$ cat src/rtl/cache_access_ctrl_if.sv
// rtl/cache_access_ctrl_if.sv - request, cache, memory and response signals of the cache access sequencer
interface cache_access_ctrl_if #(
    parameter int ADDR_W = 15,
    parameter int OFF_W  = 2
);
    logic                     req_valid;
    logic [ADDR_W-1:0]        req_addr;
    logic                     req_ready;
    logic [ADDR_W-1:0]        cache_addr;
    logic                     cache_rd;
    logic                     cache_hit;
    logic                     cache_fill;
    logic                     mem_rd;
    logic [ADDR_W-OFF_W-1:0]  mem_addr;
    logic                     mem_ack;
    logic                     resp_valid;
    logic                     resp_hit;

    modport master (
        input  req_valid, req_addr, cache_hit, mem_ack,
        output req_ready, cache_addr, cache_rd, cache_fill,
               mem_rd, mem_addr, resp_valid, resp_hit
    );

    modport slave (
        output req_valid, req_addr, cache_hit, mem_ack,
        input  req_ready, cache_addr, cache_rd, cache_fill,
               mem_rd, mem_addr, resp_valid, resp_hit
    );
endinterface

$ cat src/rtl/cache_access_ctrl.sv
// rtl/cache_access_ctrl.sv - direct-mapped cache lookup / line-fill sequencer with hit and access statistics
// Optional memory-read timeout enabled by defining MEM_TIMEOUT_EN.
module cache_access_ctrl #(
    parameter int ADDR_W      = 15,
    parameter int OFF_W       = 2,
    parameter int NUM_ACCESS  = 8192,
    parameter int MEM_TIMEOUT = 64
) (
    input  logic                     i_clk,
    input  logic                     i_rst_n,
    input  logic                     i_start,
    cache_access_ctrl_if.master      io_bus,
    output logic [31:0]              o_hit_count,
    output logic [31:0]              o_access_count,
    output logic                     o_busy,
    output logic                     o_done,
    output logic                     o_err
);

    typedef enum logic [2:0] {
        S_IDLE   = 3'd0,
        S_ACCEPT = 3'd1,
        S_LOOKUP = 3'd2,
        S_MEMRD  = 3'd3,
        S_FILL   = 3'd4,
        S_RESP   = 3'd5,
        S_DONE   = 3'd6
    } state_t;

    localparam logic [31:0] LAST_CNT = 32'(NUM_ACCESS);

    state_t              r_state;
    state_t              w_next;
    logic [ADDR_W-1:0]   r_cache_addr;
    logic [31:0]         r_hit_count;
    logic [31:0]         r_access_count;
    logic                r_resp_hit;
    logic                w_start_go;
    logic                w_handshake;
    logic                w_last;
    logic                w_timeout;

    assign w_start_go  = ((r_state == S_IDLE) || (r_state == S_DONE)) && i_start;
    assign w_handshake = (r_state == S_ACCEPT) && io_bus.req_valid;
    assign w_last      = ((r_access_count + 32'd1) == LAST_CNT);

`ifdef MEM_TIMEOUT_EN
    localparam int TO_W = (MEM_TIMEOUT > 1) ? $clog2(MEM_TIMEOUT) : 1;
    localparam logic [TO_W-1:0] TO_LAST = TO_W'(MEM_TIMEOUT - 1);

    logic [TO_W-1:0] r_to_cnt;
    logic            r_err;

    always_ff @(posedge i_clk or negedge i_rst_n) begin
        if (!i_rst_n) begin
            r_to_cnt <= '0;
        end else if (r_state == S_MEMRD) begin
            r_to_cnt <= r_to_cnt + 1'b1;
        end else begin
            r_to_cnt <= '0;
        end
    end

    // An ack landing on the last allowed cycle still completes the fill.
    assign w_timeout = (r_state == S_MEMRD) && (r_to_cnt == TO_LAST) && !io_bus.mem_ack;

    always_ff @(posedge i_clk or negedge i_rst_n) begin
        if (!i_rst_n) begin
            r_err <= 1'b0;
        end else if (w_start_go) begin
            r_err <= 1'b0;
        end else if (w_timeout) begin
            r_err <= 1'b1;
        end
    end

    assign o_err = r_err;
`else
    logic w_unused_timeout;

    assign w_timeout        = 1'b0;
    assign o_err            = 1'b0;
    assign w_unused_timeout = ^MEM_TIMEOUT;
`endif

    always_ff @(posedge i_clk or negedge i_rst_n) begin
        if (!i_rst_n) begin
            r_state <= S_IDLE;
        end else begin
            r_state <= w_next;
        end
    end

    always_comb begin
        w_next = r_state;
        case (r_state)
            S_IDLE, S_DONE: if (i_start) w_next = S_ACCEPT;
            S_ACCEPT:       if (io_bus.req_valid) w_next = S_LOOKUP;
            S_LOOKUP:       w_next = io_bus.cache_hit ? S_RESP : S_MEMRD;
            S_MEMRD: begin
                if (io_bus.mem_ack) begin
                    w_next = S_FILL;
                end else if (w_timeout) begin
                    w_next = S_DONE;
                end
            end
            S_FILL:         w_next = S_RESP;
            S_RESP:         w_next = w_last ? S_DONE : S_ACCEPT;
            default:        w_next = S_IDLE;
        endcase
    end

    always_ff @(posedge i_clk or negedge i_rst_n) begin
        if (!i_rst_n) begin
            r_cache_addr   <= '0;
            r_hit_count    <= '0;
            r_access_count <= '0;
            r_resp_hit     <= 1'b0;
        end else begin
            if (w_start_go) begin
                r_hit_count    <= '0;
                r_access_count <= '0;
            end
            if (w_handshake) begin
                r_cache_addr <= io_bus.req_addr;
            end
            if (r_state == S_LOOKUP) begin
                r_resp_hit <= io_bus.cache_hit;
                if (io_bus.cache_hit) begin
                    r_hit_count <= r_hit_count + 32'd1;
                end
            end
            if (r_state == S_RESP) begin
                r_access_count <= r_access_count + 32'd1;
            end
        end
    end

    always_comb begin
        io_bus.req_ready  = 1'b0;
        io_bus.cache_rd   = 1'b0;
        io_bus.cache_fill = 1'b0;
        io_bus.mem_rd     = 1'b0;
        io_bus.mem_addr   = '0;
        io_bus.resp_valid = 1'b0;
        io_bus.resp_hit   = 1'b0;
        o_busy            = 1'b1;
        o_done            = 1'b0;
        case (r_state)
            S_IDLE:   o_busy = 1'b0;
            S_DONE: begin
                o_busy = 1'b0;
                o_done = 1'b1;
            end
            S_ACCEPT: io_bus.req_ready = 1'b1;
            S_LOOKUP: io_bus.cache_rd  = 1'b1;
            S_MEMRD: begin
                io_bus.mem_rd   = 1'b1;
                io_bus.mem_addr = r_cache_addr[ADDR_W-1:OFF_W];
            end
            S_FILL:   io_bus.cache_fill = 1'b1;
            S_RESP: begin
                io_bus.resp_valid = 1'b1;
                io_bus.resp_hit   = r_resp_hit;
            end
            default:  o_busy = 1'b0;
        endcase
    end

    assign io_bus.cache_addr = r_cache_addr;
    assign o_hit_count       = r_hit_count;
    assign o_access_count    = r_access_count;

endmodule

$ cat src/flat_wrapper.sv
// flat-port wrapper written by rule: the top's interface ports become plain ports
module cache_access_ctrl_flat 
#(
    parameter int ADDR_W      = 15,
    parameter int OFF_W       = 2,
    parameter int NUM_ACCESS  = 8192,
    parameter int MEM_TIMEOUT = 64
)
  (i_clk, i_rst_n, i_start, o_hit_count, o_access_count, o_busy, o_done, o_err, io_bus_req_valid, io_bus_req_addr, io_bus_cache_hit, io_bus_mem_ack, io_bus_req_ready, io_bus_cache_addr, io_bus_cache_rd, io_bus_cache_fill, io_bus_mem_rd, io_bus_mem_addr, io_bus_resp_valid, io_bus_resp_hit);
  cache_access_ctrl_if #(.ADDR_W(ADDR_W), .OFF_W(OFF_W)) io_bus_i ();
  input  logic i_clk;
  input  logic i_rst_n;
  input  logic i_start;
  output logic [31:0] o_hit_count;
  output logic [31:0] o_access_count;
  output logic o_busy;
  output logic o_done;
  output logic o_err;
  input wire logic [$bits(io_bus_i.req_valid)-1:0] io_bus_req_valid;
  input wire logic [$bits(io_bus_i.req_addr)-1:0] io_bus_req_addr;
  input wire logic [$bits(io_bus_i.cache_hit)-1:0] io_bus_cache_hit;
  input wire logic [$bits(io_bus_i.mem_ack)-1:0] io_bus_mem_ack;
  output wire logic [$bits(io_bus_i.req_ready)-1:0] io_bus_req_ready;
  output wire logic [$bits(io_bus_i.cache_addr)-1:0] io_bus_cache_addr;
  output wire logic [$bits(io_bus_i.cache_rd)-1:0] io_bus_cache_rd;
  output wire logic [$bits(io_bus_i.cache_fill)-1:0] io_bus_cache_fill;
  output wire logic [$bits(io_bus_i.mem_rd)-1:0] io_bus_mem_rd;
  output wire logic [$bits(io_bus_i.mem_addr)-1:0] io_bus_mem_addr;
  output wire logic [$bits(io_bus_i.resp_valid)-1:0] io_bus_resp_valid;
  output wire logic [$bits(io_bus_i.resp_hit)-1:0] io_bus_resp_hit;
  assign io_bus_i.req_valid = io_bus_req_valid;
  assign io_bus_i.req_addr = io_bus_req_addr;
  assign io_bus_i.cache_hit = io_bus_cache_hit;
  assign io_bus_i.mem_ack = io_bus_mem_ack;
  assign io_bus_req_ready = io_bus_i.req_ready;
  assign io_bus_cache_addr = io_bus_i.cache_addr;
  assign io_bus_cache_rd = io_bus_i.cache_rd;
  assign io_bus_cache_fill = io_bus_i.cache_fill;
  assign io_bus_mem_rd = io_bus_i.mem_rd;
  assign io_bus_mem_addr = io_bus_i.mem_addr;
  assign io_bus_resp_valid = io_bus_i.resp_valid;
  assign io_bus_resp_hit = io_bus_i.resp_hit;
  cache_access_ctrl #(.ADDR_W(ADDR_W), .OFF_W(OFF_W), .NUM_ACCESS(NUM_ACCESS), .MEM_TIMEOUT(MEM_TIMEOUT)) u_core (.i_clk(i_clk), .i_rst_n(i_rst_n), .i_start(i_start), .io_bus(io_bus_i), .o_hit_count(o_hit_count), .o_access_count(o_access_count), .o_busy(o_busy), .o_done(o_done), .o_err(o_err));
endmodule
$ cat config.mk
export PLATFORM = ihp-sg13g2
export DESIGN_NAME = cache_access_ctrl_flat
export DESIGN_NICKNAME = d
export VERILOG_FILES = /design/src/rtl/cache_access_ctrl_if.sv /design/src/rtl/cache_access_ctrl.sv /design/src/flat_wrapper.sv
export SDC_FILE = /design/constraint.sdc
export NUM_CORES = 1
export LEC_CHECK = 0
export ABC_AREA = 1
export BUFFER_PORTS_ARGS = -buffer_cell sg13g2_buf_4
export CAP_MARGIN = 20
export CORE_MARGIN = 30
export CORE_UTILIZATION = 50
export DETAILED_ROUTE_END_ITERATION = 12
export GPL_TIMING_DRIVEN = 0
export PLACE_DENSITY = 0.77
export SLEW_MARGIN = 20
export SYNTH_ARGS = -nofsm -noshare
export SYNTH_HDL_FRONTEND = slang
export SYNTH_SLANG_ARGS = --single-unit
$ cat constraint.sdc
create_clock -name i_clk -period 6.26 [get_ports i_clk]
set_input_delay 0.626 -clock i_clk [delete_from_list [all_inputs] [get_ports i_clk]]
set_output_delay 0.626 -clock i_clk [all_outputs]
set_load 0.02 [all_outputs]
==> out/results.tsv <==
metric	value	unit
CP Class	flop to flop	
register bit total from synthesis	83	
routed wire length	18.1	mm
Most Crowded Layer GR	Metal2	
PnR Total Power	2.09	mW
H-tree depth	4	
vias per std cell	5.83	
CTS tree	built	
Worst Setup Start Kind	flop	
CP Cell Sequence	nand3_1 > nor3_2 > nand4_1 > nor3_2 > nand4_1 > nor3_2 > nand4_1 > nor3_2 > nand3_1 > nor2_2 > nand3_1 > nor2_2 > xnor2_1 > nand3_1 > nor2b_2 > nand3_1 > a21oi_1	
GRT Metal4 Usage	0	%
die height	184	um
commonest non-fill, non-tap cell in the layout	buf_4	
wire length on Metal2	9.85	mm
Resized cells post-CTS	0	
post-synthesis area per instance	15.3	um2
GR Overflow Total	0	
Mapped Area	7710	um2
Synth warnings	1	
wire per inst	26.6	um
Crit. End Element	flop	
dominant synthesized flop cell	dfrbpq_1	
largest net degree at the start of global routing	17	
Post-CTS Hold Buffers	0	
tap cells	0	
Max Cap Viol	0	
initial core utilization	51.4	%
final layout net count	690	
initial detailed-routing violation count	147	
Num CTS Buffers	17	
final slew viol count	0	
DP Wirelength	14.8	mm
Hold Path Class	flop to flop	
Port Buffers	120	
DR pass1 iterations	4	
outcome	complete, but fails checks	
WP data required	6.46	ns
GRT Metal2 Usage	18.3	%
Clock Sinks	83	
Core Area	15000	um2
root buffer cell	buf_4	
violated checks	fanout limit	
Util after Layout	67.4	%
die area	33900	um2
first-pass GRT wire length	27.8	mm
share of cells above drive strength 1	22.1	%
Crit Path Max Fanout	6	
Clock transition at path regs	0.04	ns
Final Skew	0.00622	ns
DR WL Metal4	351	um
postcts setup bufs	0	
num rows	32	
Lkg Pwr	380	nW
Tcrit/Tclk final	47.6	%
sequential share of the synthesized area	52.8	%
worst slew pin tran	0.321	ns
# setup viols final	0	
Metal3 GRT Util	11.2	%
maximum vdd drop	4.36	mV
Hold Vio Cnt, Final	0	
Worst path most repeated cell	nand3_1	
slew margin rel.	87.2	%
Fill cells	723	
RSZ-0062 raised after global routing	no	
chip width	184	um
critical path data arrival time	3.18	ns
via count	3967	
Clk Latency, worst-skew pair	0.33	ns
Mapped Nets	526	
vias in the first global route	4081	
min Tclk post-route	2.98	ns
number of antenna violations at the first check in global routing	0	
Synth Instances	505	
DRT antenna net count	0	
Boundary Pins	122	
Clock Path Buffers	2	
Post-route DRC	0	
Fin Setup TNS	0	ns
synth unique cells	27	
Pwr Density	207	nW/um2
most frequent cells in the layout	buf_4 (121), nand2_1 (87), inv_1 (83), dfrbpq_1 (83), o21ai_1 (41)	
CP max stage delay	0.26	ns
synthesis-to-layout area growth	31.0	%
Max Freq	336	MHz
routability congestion estimate	0.537	
pins over their fanout limit	1	
Metal3 wire len	7.84	mm
# diodes	0	
overall routing resource usage	7.20	%
CP max stage cell	nand4_1	
[metal layers]
layer / vias up / part of all wire, %
Metal5: - / 0.16
Metal4: 2 / 1.9
Metal3: 83 / 43
Metal2: 1811 / 54
Metal1: 2071 / -
[cell usage after synthesis, drive strengths merged (5+ instances only)]
cell type	number	area, um2
o21ai	41	372
nor2	41	308
nand2b	5	45.4
dfrbpq	83	4070
buf	11	81.6
a22oi	5	54.2
inv	70	381
xnor2	5	72.6
nor3	27	288
a21oi	34	308
nor4	7	98.0
nor2b	23	212
nand4	13	142
nand3	28	254
mux2	15	272
nand2	87	631
[cell type report]
cell class | count | area (um2) | area share, %
tie | 1 | 7.26 | 0.0719
multi-input combinational | 340 | 3170 | 31.4
buffer | 11 | 81.6 | 0.809
timing repair buffer | 145 | 1920 | 19.1
clock inverter | 13 | 70.8 | 0.701
inverter | 70 | 381 | 3.78
clock buffer | 17 | 392 | 3.88
sequential | 83 | 4070 | 40.3
[cell families (layout without fill, tap and decap cells)]
family                 count (synthesis)  count (layout)  synth area share (%)
AND/OR/NAND/NOR                      236             236                  26.4
flip-flops                            83              83                  52.8
AO/OA/AOI/OAI                         82              82                  9.86
buffers and inverters                 81             256                  6.00
multiplexers                          15              15                  3.53
XOR/XNOR                               7               7                  1.32
other                                  1               1                0.0942
[per-stage QoR]
| step | instances | hold WS [ns] | setup WS [ns] | area [um2] |
|---|---|---|---|---|
| finish | 680 | 0.301 | 3.28 | 10100 |
| global route | 680 | 0.324 | 2.98 | 10100 |
| CTS | 680 | 0.304 | 3.34 | 10100 |
| detailed placement | 650 | 0.294 | 3.36 | 9630 |
| global placement | 625 | 0.292 | 3.43 | 9450 |
| floorplan | 505 | 0.271 | 3.77 | 7710 |
[worst max-delay path, delay by kind of cell, from the launching register on]
family	cells	cell delay, ns
DFF	1	0.24
AOI/OAI and AO/OA	1	0.09
and+or+nand+nor	15	2.37
xor gates and xnor gates	1	0.14
[report_power, final]
part	switching, mW	total [mW]	internal (mW)
clock	0.144	0.343	0.199
sequential	0.0976	1.04	0.945
combinational	0.387	0.707	0.320
total	0.629	2.09	1.46
[flip-flops by register name, summed over array words and instances, names as in the netlist]
register and count:
u_core.io_bus.cache_addr 15, u_core.o_access_count 32, u_core.o_hit_count 32, u_core.r_resp_hit 1
u_core.r_state 3
[worst paths after layout]
| path | startpoint | end | slack [ns] | cells past startpoint |
|---|---|---|---|---|
| setup / recovery | u_core.o_access_count[0]$_DFFE_PN0P_ | u_core.r_state[1]$_DFFE_PN0P_ | 3.28 | 17 |
| hold / removal | u_core.r_resp_hit$_DFFE_PN0P_ | u_core.r_resp_hit$_DFFE_PN0P_ | 0.30 | 2 |
| setup reg to reg | u_core.o_access_count[0]$_DFFE_PN0P_ | u_core.r_state[1]$_DFFE_PN0P_ | 3.28 | 17 |
| hold reg to reg | u_core.r_resp_hit$_DFFE_PN0P_ | u_core.r_resp_hit$_DFFE_PN0P_ | 0.30 | 2 |
| max in group asynchronous | i_rst_n | u_core.o_access_count[12]$_DFFE_PN0P_ | 5.02 | 4 |
| min in group asynchronous | i_rst_n | u_core.io_bus.cache_addr[9]$_DFFE_PN0P_ | 0.62 | 2 |
No activity file was read; power rests on OpenSTA's default activity.
